<file path="config.mk">
export PLATFORM = asap7
export DESIGN_NAME = alu_result_queue
export DESIGN_NICKNAME = d
export VERILOG_FILES = /design/src/rtl/alu_result_queue.sv
export SDC_FILE = /design/constraint.sdc
export NUM_CORES = 1
export LEC_CHECK = 0
export BUFFER_PORTS_ARGS = -buffer_cell BUFx2_ASAP7_75t_R
export CAP_MARGIN = 20
export CORE_MARGIN = 1
export CORE_UTILIZATION = 58
export CORNER = BC
export DETAILED_ROUTE_END_ITERATION = 7
export MAX_ROUTING_LAYER = M5
export PLACE_DENSITY = 0.82
export REMOVE_ABC_BUFFERS = 1
export SYNTH_ARGS = -nofsm -noshare
export SYNTH_HDL_FRONTEND = slang
export SYNTH_SLANG_ARGS = --single-unit
</file>
<file path="constraint.sdc">
# times in ps, capacitances in fF
create_clock -name clk -period 215 [get_ports clk]
set_clock_uncertainty 10 [all_clocks]
set_input_delay 32.25 -clock clk [delete_from_list [all_inputs] [get_ports clk]]
set_output_delay 32.25 -clock clk [all_outputs]
set_load 0.5 [all_outputs]
</file>
<file path="src/rtl/alu_result_queue.sv">
// ALU result queue: selects one of three unit results (or repeats the last one)
// and buffers it with zero/negative flags in a small FIFO for a downstream consumer.
module alu_result_queue #(
  parameter int unsigned N     = 8,
  parameter int unsigned DEPTH = 4
) (
  input  logic                    clk,
  input  logic                    rst,
  input  logic signed [N-1:0]     RA,
  input  logic signed [N-1:0]     RL,
  input  logic signed [N-1:0]     RS,
  input  logic                    s1,
  input  logic                    s0,
  input  logic                    in_valid,
  output logic                    in_ready,
  output logic signed [N-1:0]     RC,
  output logic                    zf,
  output logic                    nf,
  output logic                    out_valid,
  input  logic                    out_ready,
  output logic [$clog2(DEPTH):0]  count
);

  localparam int unsigned AW = $clog2(DEPTH);
  localparam logic [AW:0] Full = (AW+1)'(DEPTH);

  logic [AW-1:0]       wr_ptr_q, wr_ptr_d;
  logic [AW-1:0]       rd_ptr_q, rd_ptr_d;
  logic [AW:0]         count_q, count_d;
  logic signed [N-1:0] last_q, last_d;

  logic signed [N-1:0] val_mem [DEPTH];
  logic                zf_mem  [DEPTH];
  logic                nf_mem  [DEPTH];

  logic                push, pop;
  logic [1:0]          sel;
  logic signed [N-1:0] sel_val;

  assign sel       = {s1, s0};
  assign count     = count_q;
  assign in_ready  = (count_q < Full);
  assign out_valid = (count_q != '0);
  assign push      = in_valid && in_ready;
  assign pop       = out_valid && out_ready;

  always_comb begin
    sel_val = last_q;
    case (sel)
      2'b00:   sel_val = RA;
      2'b01:   sel_val = RL;
      2'b11:   sel_val = RS;
      default: sel_val = last_q;
    endcase
  end

  always_comb begin
    wr_ptr_d = wr_ptr_q;
    rd_ptr_d = rd_ptr_q;
    count_d  = count_q;
    last_d   = last_q;
    if (push) begin
      wr_ptr_d = wr_ptr_q + AW'(1);
      if (sel != 2'b10) last_d = sel_val;
    end
    if (pop) rd_ptr_d = rd_ptr_q + AW'(1);
    case ({push, pop})
      2'b10:   count_d = count_q + (AW+1)'(1);
      2'b01:   count_d = count_q - (AW+1)'(1);
      default: count_d = count_q;
    endcase
  end

  always_ff @(posedge clk) begin
    if (rst) begin
      wr_ptr_q <= '0;
      rd_ptr_q <= '0;
      count_q  <= '0;
      last_q   <= '0;
    end else begin
      wr_ptr_q <= wr_ptr_d;
      rd_ptr_q <= rd_ptr_d;
      count_q  <= count_d;
      last_q   <= last_d;
    end
  end

  // Storage is not cleared; the output mux hides stale entries when empty.
  always_ff @(posedge clk) begin
    if (push && !rst) begin
      val_mem[wr_ptr_q] <= sel_val;
      zf_mem[wr_ptr_q]  <= (sel_val == '0);
      nf_mem[wr_ptr_q]  <= sel_val[N-1];
    end
  end

  always_comb begin
    RC = '0;
    zf = 1'b1;
    nf = 1'b0;
    if (out_valid) begin
      RC = val_mem[rd_ptr_q];
      zf = zf_mem[rd_ptr_q];
      nf = nf_mem[rd_ptr_q];
    end
  end

endmodule

</file>
==> metrics.sh, run 1 <==
IR_DROP_V=0.005692
SYNTHFLOPTYPE='DFFHQNx1'
GP_CONGESTION=0.5508
MOSTFREQUENTLAYOUTCELL='DFFHQNx1'
CRITPATHMAXFANOUT=6
STATIC-LEAKAGE-POWER_nW=31.49
WORSTSKEWPAIRLATENCY_PS=43
CTS_TREE='built'
NUMBER_OF_UNIQUE_STANDARD_CELL_TYPES_USED_BY_SYNTHESIS=28
DIODES=0
DRT_ITER0_MARKERS=82
GRT_PASS1_VIAS=2771
CTS.REPORTEDPATHS.CLKPINSLEW_PS=34
LAYOUTNONFILLERINSTCOUNT=454
VIOLATIONS='setup timing'
DIE_FOOTPRINT_UM2=110.6
DIE_Y_UM=10.52
WORST_SLEW_PIN_SLEW_PS=47.27
ROUTE.M3.WL_UM=354
FINAL_CELL_MIX='DFFHQNx1 (49), NAND2x1 (48), BUFx2 (48)'
STARTPOINT_TYPE='flip-flop'
DRIVE_ABOVE_1_SHARE_PCT=41.84
CTS_MADE_BUFFERS=5
LARGEST_NET_DEGREE_AT_THE_START_OF_GLOBAL_ROUTING=21
WIRELENGTH_UM=729
FMAX_GHz=4.368
RUN_STATUS='complete, but fails checks'
CRITICALPATHCATEGORY='reg2out'
PORTBUFFERS=44
COMPOUND_CELL_AREA_SHARE_OF_THE_YOSYS_NETLIST_PCT=29.41
MAPPEDNETLISTAREA_UM2=42.09
DR_TOTAL_VIAS=2973
GRT_USE_TOTAL_PCT=10.87
PERIOD_UTILISATION_LAYOUT_PCT=106.5
YOSYS.AREA_SHARE.XOR_XNOR_PCT=1.905
GRT_PASS1_WL_UM=1203
SYNTH-SIMPLE-AREA-SHARE_PCT=22.83
SETUP_VIOLATIONS=10
FLOORPLAN.INITIALDENSITY_PCT=59.32
REQUIRED_PS=173
WL_M4_UM=50
DP.CELLS=440
SYNTHESIS.YOSYS.WARNINGS=1
CP.ARRIVAL_PS=187
TIMING.MAX_SLEW.REL_SLACK_PCT=85.23
DRC=0
DETAIL-ROUTE-ANTENNA-NETS=0
POST_SYNTH_FA_HA_MAJ_AREA_FRACTION_PCT=0
IO-PIN-COUNT=45
TIMING_MAX_TRANSITION_VIOLATIONS_FINAL=0
SYNTHCELLS=339
COREAREA_UM2=70.96
UTILIZATION_PCT=68.60
NFILLCELLS=384
HPWLAFTERDP_UM=549.5
DRT-WIRELENGTH-PER-CELL_UM=1.606
DR.PASS1.ITERS=2
HOLD_PATH_CLASS='in2reg'
HTREE_LEVELS=2
POST_SYNTH.CELL_AREA_AVG_UM2=0.1242
GRT-OVFL-TOTAL=0
CLK_PATH_BUF_DEPTH=2
FINALSETUPTNS_PS=-128.0
LAYOUT.NETS=422
TIMING.MAX_CAP.VIOLATIONS=0
SYNTH.FF_LATCH_COUNT=53
CLOCK_TREE.ROOT_CELL='BUFx2'
SYNTHARSTFLOPSHARE_PCT=0
TIMING.CRITICAL_PATH.TO_TYPE='primary output'
TIMING_HOLD_VIOLATIONS_FINAL=0
POWER.DENSITY_CELL_AREA_nW_PER_UM2=27710
CLOCK_SINK_COUNT=53
FINALWORSTSETUPSLACK_PS=-13.96
ROWS=31
SYNTH.YOSYS.SEQ_AREA_SHARE_PCT=36.72
VIASPERCELL=6.548
FLOW.AREA_GROWTH_FROM_SYNTHESIS_PCT=15.66
SYNTH_COMB_AREA_LEADER='compound AO/OA/AOI/OAI gates'
PERIOD_NEEDED_PS=229.0
RSZ0062_AT_GRT='yes'
PLACEMENT.SETUP.WORST_SLACK_PS=10.73
FLOORPLAN.DIE.WIDTH_UM=10.52
TOTAL_POWER_mW=1.349
ROUTEDLENGTHM2_UM=304
## repair_timing
item                                   CTS  global route
gates resized for setup                 10             0
hold buffers                             1             0
endpoints found under the hold margin    3             0
setup buffers                            6             0
pin swaps                                2             0
setup endpoints to repair               10            10
## worst paths after layout
| check | startpoint | endpoint | slack (ps) | depth (start not counted) |
|---|---|---|---|---|
| worst max-delay path | flip-flop | RC[7] | -14 | 6 |
| worst min-delay path | out_ready | count[2] | 2 | 3 |
| worst max register to register | count[2] | zf_mem[3] | 13 | 6 |
| worst min register to register | last_q[6] | last_q[6] | 32 | 1 |
## registers in the layout (all words and copies together), names as in the netlist, named ones only
register	count
count	3
last_q	8
rd_ptr_q	2
val_mem	32
wr_ptr_q	2
zf_mem	4
## kinds of logic after synthesis
kind of cell / Yosys count
DFF: 53
buffers and inverters: 65
and+or+nand+nor: 105
AOI/OAI and AO/OA: 111
xor gates and xnor gates: 5
## cells in the mapped netlist (3+ instances only)
master	instances	area share (%)
NOR2x1	20	4.2
AOI21x1	8	2.2
BUFx2	14	2.4
OR4x1	3	0.73
OR2x2	3	0.62
BUFx3	6	1.2
AO31x2	6	3.3
NAND2x1	48	10
AO221x1	3	1.0
AND3x1	4	0.83
DFFHQNx1	53	37
OA211x2	29	8.0
XNOR2x2	4	1.5
OA21x2	19	4.6
INVx1	42	4.4
AO21x1	43	8.9
OR3x1	3	0.62
AND2x2	19	3.9
AOI211x1	3	1.2
## critical path: stages (launching register included)
cell and delay, ps:
DFFHQNx2 48, BUFx3 18, BUFx6f 15, NAND2x1 6
OA211x2 25, OA21x2 18, BUFx2 13
## per-stage QoR
step	area [um2]	hold WS, ps
6_report	48.68	1.881
4_1_cts	48.68	1.952
2_1_floorplan	40.14	16.98
3_3_place_gp	46.99	29.76
3_5_place_dp	46.99	29.86
5_1_grt	48.68	0.4868
## power breakdown
part           switching [mW]  leakage [nW]  internal [mW]  total (mW)
combinational           0.210          22.3          0.321       0.531
sequential             0.0607          8.47          0.532       0.593
clock                   0.120         0.761          0.105       0.225
total                   0.391          31.5          0.958        1.35
## metal layers
layer / global-route usage [%] / share of wire, %
M5: 2.218 / 2.6
M2: 18.72 / 42
M6: - / 0
M4: 2.314 / 6.9
M7: - / 0
M3: 17.18 / 49
## cell type report
cell class	count	area [um2]	area share, %
clock buffers	7	0.9185	1.887
inverters	43	1.895	3.893
multi-input cells	221	22.79	46.81
flip-flops and latches	53	15.51	31.87
well taps	62	1.808	3.714
repair buffers	68	5.759	11.83
No activity file was read; power rests on OpenSTA's default activity.
==> run 2, diff against run 1 <==
clock period = 220 ps   (was 215 ps; I/O delays follow)
==> metrics.sh, run 2 (same netlist as run 1, synthesis figures left out) <==
RUN_STATUS='complete, but fails checks'
VIOLATIONS='setup timing'
IO-PIN-COUNT=45
HTREE_LEVELS=2
FLOW.AREA_GROWTH_FROM_SYNTHESIS_PCT=16.35
NFILLCELLS=367
ROWS=31
DRIVE_ABOVE_1_SHARE_PCT=42.09
REGMOSTFLOPS='val_mem'
FMAX_GHz=4.322
VIASPERCELL=6.449
FLOORPLAN.INITIALDENSITY_PCT=59.32
DIODES=0
CRITICALPATHCATEGORY='reg2out'
CRITPATHMAXFANOUT=9
DR_TOTAL_VIAS=2928
FINAL_CELL_MIX='BUFx2 (49), DFFHQNx1 (49), NAND2x1 (48)'
PLACEMENT.SETUP.WORST_SLACK_PS=14.03
CRIT_FAMILY='flip-flops'
WORST_HOLD_PATH.NUM_CELLS=3
STATIC-LEAKAGE-POWER_nW=31.73
TOTAL_POWER_mW=1.372
STARTPOINT_TYPE='flip-flop'
FINISH.INSTANCE_AREA_UM2=48.97
CP_CELL_SEQUENCE='BUFx6f > BUFx12f > NAND2x1 > OA211x2 > OA21x2 > BUFx2'
PORTBUFFERS=44
DRT-WIRELENGTH-PER-CELL_UM=1.643
DIE_Y_UM=10.52
PERIOD_UTILISATION_LAYOUT_PCT=105.2
GRT_PASS1_WL_UM=1249
CRIT_PATH_TOP_DELAY_CELL='DFFHQNx2'
GRT-OVFL-TOTAL=0
CP.ARRIVAL_PS=188
CTS_MADE_BUFFERS=5
CLK_PATH_BUF_DEPTH=2
TIMING.MAX_CAP.VIOLATIONS=0
HPWLAFTERDP_UM=557.3
REQUIRED_PS=177
FINALWORSTSETUPSLACK_PS=-11.39
HOLD_PATH_CLASS='in2reg'
TIMING_HOLD_VIOLATIONS_FINAL=0
DR.PASS1.ITERS=4
WORSTREGTOREGCELLS=6
CLOCK_SINK_COUNT=53
DIE_FOOTPRINT_UM2=110.6
TIMING.MAX_SLEW.REL_SLACK_PCT=85.17
GRT_USE_TOTAL_PCT=11.25
DETAIL-ROUTE-ANTENNA-NETS=0
GP_CONGESTION=0.5550
CLOCK_TREE.ROOT_CELL='BUFx2'
DRT_ITER0_MARKERS=65
TIMING.CRITICAL_PATH.TO_TYPE='primary output'
LAYOUT.NETS=421
CTS.REPORTEDPATHS.CLKPINSLEW_PS=36
LARGEST_NET_DEGREE_AT_THE_START_OF_GLOBAL_ROUTING=21
LARGEST_REGISTER_FF_COUNT=32
WORST_SLEW_PIN_SLEW_PS=47.46
SETUP_VIOLATIONS=10
TOP_REGS='val_mem: 32 flops, last_q: 8 flops, zf_mem: 4 flops'
COREAREA_UM2=70.96
DRC=0
CP_NUM_BUF_INV=3
PERIOD_NEEDED_PS=231.4
IR_DROP_V=0.007364
POWER.DENSITY_CELL_AREA_nW_PER_UM2=28010
FINALSETUPTNS_PS=-99.89
PATH_DEPTH=6
GRT_PASS1_VIAS=2816
DPL_CELL_AREA_UM2=46.61
WORSTSKEWPAIRLATENCY_PS=43
TIMING_MAX_TRANSITION_VIOLATIONS_FINAL=0
CTS_TREE='built'
FLOORPLAN.DIE.WIDTH_UM=10.52
WIRELENGTH_UM=746
RSZ0062_AT_GRT='yes'
CRIT_PATH_MAX_INCR_DELAY_PS=48
-- run 2: through the flow --
| step | hold WS [ps] | std cells | util (%) |
|---|---|---|---|
| after CTS | 1.896 | 453 | 68.91 |
| after global placement | 29.60 | 437 | 65.69 |
| after detailed placement | 29.99 | 437 | 65.69 |
| after floorplan | 17.73 | 317 | - |
| final | 6.914 | 454 | 69.02 |
| after global routing | 5.414 | 454 | 69.02 |
-- run 2: final cells by class --
| class | count | area, um2 | area share, % |
|---|---|---|---|
| Multi-Input combinational cell | 221 | 22.79 | 46.53 |
| Sequential cell | 53 | 15.51 | 31.68 |
| Timing Repair Buffer | 67 | 5.686 | 11.61 |
| Inverter | 43 | 1.910 | 3.900 |
| Tap cell | 62 | 1.808 | 3.692 |
| Clock buffer | 8 | 1.268 | 2.590 |
-- run 2: worst register-to-register path, delay by kind of cell (launching register included) --
family          cells  stage delay, ps
buf+inv             2              45
simple gates        3              70
compound gates      1              17
flops               1              48
-- run 2: layer usage --
metal / vias to the layer above / global-route usage, % / wire length, um
M1: 1231 / - / -
M2: 1530 / 19.69 / 300
M3: 146 / 17.89 / 369
M4: 21 / 2.168 / 58
M5: 0 / 2.027 / 19
M6: 0 / - / 0
M7: - / - / 0
-- run 2: path summary, 6_finish.rpt --
path	endpoint	slack [ps]	start
min reg2reg	last_q[3]	32	last_q[3]
max reg2reg	val_mem[1][4]	22	count[2]
min	count[2]	7	rst
max	RC[7]	-11	flip-flop
-- run 2: report_power, final --
group,leakage [nW],internal (mW),total [mW],switching (mW)
combinational,22.1,0.313,0.519,0.207
clock,1.13,0.154,0.273,0.119
sequential,8.47,0.520,0.580,0.0595
-- run 2: repair_timing --
action	in CTS	in global routing
gates resized for setup	12	0
setup buffers	6	0
cloned	1	0
hold buffers	1	1
endpoints found under the setup margin	10	10
endpoints found under the hold margin	3	1
==> run 3, diff against run 2 <==
BUFFER_PORTS_ARGS = not set   (was -buffer_cell BUFx2_ASAP7_75t_R)
CORE_UTILIZATION = 63   (was 58)
DONT_BUFFER_PORTS = 1   (was not set)
PLACE_DENSITY = 0.81   (was 0.82)
==> metrics.sh, run 3 (same netlist as run 1, synthesis figures left out) <==
RUN_STATUS='completed'
TIMING_HOLD_VIOLATIONS_FINAL=0
ROUTEDLENGTHM2_UM=300
REQUIRED_PS=177
CTS_MADE_BUFFERS=5
CLOCK_SINK_COUNT=53
ROWS=29
ROUTE.M3.WL_UM=344
TIMING_MAX_TRANSITION_VIOLATIONS_FINAL=0
NFILLCELLS=362
DIODES=0
WIRELENGTH_UM=729
FINAL_CELL_MIX='DFFHQNx1 (50), NAND2x1 (48), AO21x1 (43)'
RSZ0062_AT_GRT='yes'
SETUP_VIOLATIONS=0
DR.PASS1.ITERS=5
DP.CELLS=388
IR_DROP_V=0.005942
FLOW.AREA_GROWTH_FROM_SYNTHESIS_PCT=7.310
POWER.SHARE.COMBINATIONAL_PCT=35.9
P_SW_SHARE_PCT=29.53
HOLDCRITSTARTPOINT='RL[4]'
MOSTFREQUENTLAYOUTCELL='DFFHQNx1'
POWER.DENSITY_CELL_AREA_nW_PER_UM2=28110
DRIVE_ABOVE_1_SHARE_PCT=34.96
CLK_PATH_BUF_DEPTH=2
GRT_PASS1_WL_UM=1177
CTS.REPORTEDPATHS.CLKPINSLEW_PS=36
CLOCK_TREE.ROOT_CELL='BUFx2'
WL_M4_UM=63
CP.ARRIVAL_PS=176
LAYOUT.NETS=378
PERIOD_NEEDED_PS=219.2
REGMOSTFLOPS='val_mem'
GR-USAGE-M2_PCT=21.24
FLOORPLAN.INITIALDENSITY_PCT=66.37
CRITICALPATHCATEGORY='reg2out'
TIMING.CRITICAL_PATH.TO_TYPE='primary output'
FLOORPLAN.DIE.WIDTH_UM=10.17
COREAREA_UM2=63.42
STATIC-LEAKAGE-POWER_nW=28.44
WORST_SLEW_PIN_SLEW_PS=55.10
POWER.CLOCK.FRACTION_PCT=17.8
HOLD_WS_PS=1.324
LARGEST_REGISTER_FF_COUNT=32
STARTPOINT_OF_THE_WORST_SLACK_REG_TO_REG_TIMING_PATH='count[2]'
POWER.SEQUENTIAL.FRACTION_PCT=46.4
HPWLAFTERDP_UM=526.4
PLACEMENT.SETUP.WORST_SLACK_PS=32.41
GP_CONGESTION=0.5775
DETAIL-ROUTE-ANTENNA-NETS=0
FINALWORSTSETUPSLACK_PS=0.7832
MULTIINPUTGATEAREA_UM2=22.92
M4_USAGE_PCT=2.699
GRT_USE_TOTAL_PCT=11.70
DRT-WIRELENGTH-PER-CELL_UM=1.791
PORTBUFFERS=0
TOTAL_POWER_mW=1.270
WORST_HOLD_PATH.NUM_CELLS=3
CRITPATHMAXFANOUT=15
TIMING.MAX_CAP.VIOLATIONS=0
LARGEST_NET_DEGREE_AT_THE_START_OF_GLOBAL_ROUTING=27
WORSTSKEWPAIRLATENCY_PS=43
FINISH.INSTANCE_AREA_UM2=45.17
IO-PIN-COUNT=45
GLOBALROUTE.BUSIESTLAYER='M2'
NET-SWITCHING-POWER_uW=375.0
CELLINTERNALPOWER_uW=894.8
MIN_DELAY_WORST_ENDPOINT='val_mem[0][4]'
DIE_Y_UM=10.17
DRT_ITER0_MARKERS=80
WORSTREGTOREGCELLS=6
DIE_FOOTPRINT_UM2=103.5
GRT-OVFL-TOTAL=0
DRC=0
DR_TOTAL_VIAS=2826
SEQ_AREA_UM2=15.50
CTS_TREE='built'
HTREE_LEVELS=2
PERIOD_UTILISATION_LAYOUT_PCT=99.64
GROUTE.LAYER.M3.USAGE_PCT=17.52
TIMING.MAX_SLEW.REL_SLACK_PCT=82.78
GRT_PASS1_VIAS=2635
REG2REG_SETUP_SLACK_PS=24
VIASPERCELL=6.943
FMAX_GHz=4.562
WORSTREG2REGEND='val_mem[1][4]'
TOP_REGS='val_mem: 32 flops, last_q: 8 flops, zf_mem: 4 flops'
HOLD_PATH_CLASS='in2reg'
DPL_CELL_AREA_UM2=43.03
LAYOUTNONFILLERINSTCOUNT=407
STARTPOINT_TYPE='flip-flop'
run 3: cell count changes in the layout (fill, tap and decap cells not counted):
cell      previous run  this run
BUFx2               49        15
BUFx3               17        10
BUFx12               2         0
BUFx4f               0         2
BUFx6f               5         3
BUFx12f              1         0
DFFHQNx1            49        50
DFFHQNx2             4         3
INVx3                0         1
NAND3x1              1         0
NAND3x2              0         1
run 3: layout make-up:
type / instances / area share [%]
Clock inverter: 1 / 0.1614
Inverter: 43 / 4.229
Tap cell: 58 / 3.744
Multi-Input combinational cell: 221 / 50.74
Sequential cell: 53 / 34.31
Clock buffer: 7 / 2.034
Timing Repair Buffer: 24 / 4.777
run 3: metrics by stage:
stage	TNS [ps]	util, %
final	0	71.22
after global routing	-46.16	71.22
after CTS	0	70.69
after detailed placement	0	67.84
after global placement	0	67.84
after floorplan	-13.29	-
run 3: worst max-delay path: stages (launching register included):
cell and delay, ps:
DFFHQNx2 58, BUFx6f 23, NAND2x1 7, OA211x2 25, OA21x2 17
run 3: worst max path at each step:
| stage | from | endpoint | slack [ps] | cells past startpoint |
|---|---|---|---|---|
| 3_3_place_gp | count[2] | val_mem[1][5] | 35 | 5 |
| 2_1_floorplan | flip-flop | RC[4] | -7 | 4 |
| 6_report | flip-flop | RC[3] | 0.8 | 4 |
| 4_1_cts | flip-flop | RC[6] | 0.05 | 4 |
| 5_1_grt | flip-flop | RC[3] | -6 | 4 |
| 3_5_place_dp | count[2] | val_mem[1][4] | 32 | 5 |
run 3: power by group through the flow:
stage	combinational (mW)	sequential (mW)	clock [mW]
after global routing	0.478	0.594	0.237
after detailed placement	0.431	0.598	0
after CTS	0.445	0.585	0.227
after global placement	0.426	0.598	0
after floorplan	0.377	0.598	0
final	0.455	0.589	0.226
run 3: repair_timing:
action / CTS / global route
hold endpoints to repair: 11 / 1
cloned: 0 / 1
setup buffers: 1 / 0
gates resized for setup: 5 / 4
hold buffers: 8 / 1
pin swaps: 0 / 1
endpoints found under the setup margin: 10 / 10
run 3: per-layer routing:
layer	vias up	part of all wire, %
M6	0	0
M1	1144	-
M2	1509	41
M3	152	47
M7	-	0
M5	0	2.9
M4	21	8.6
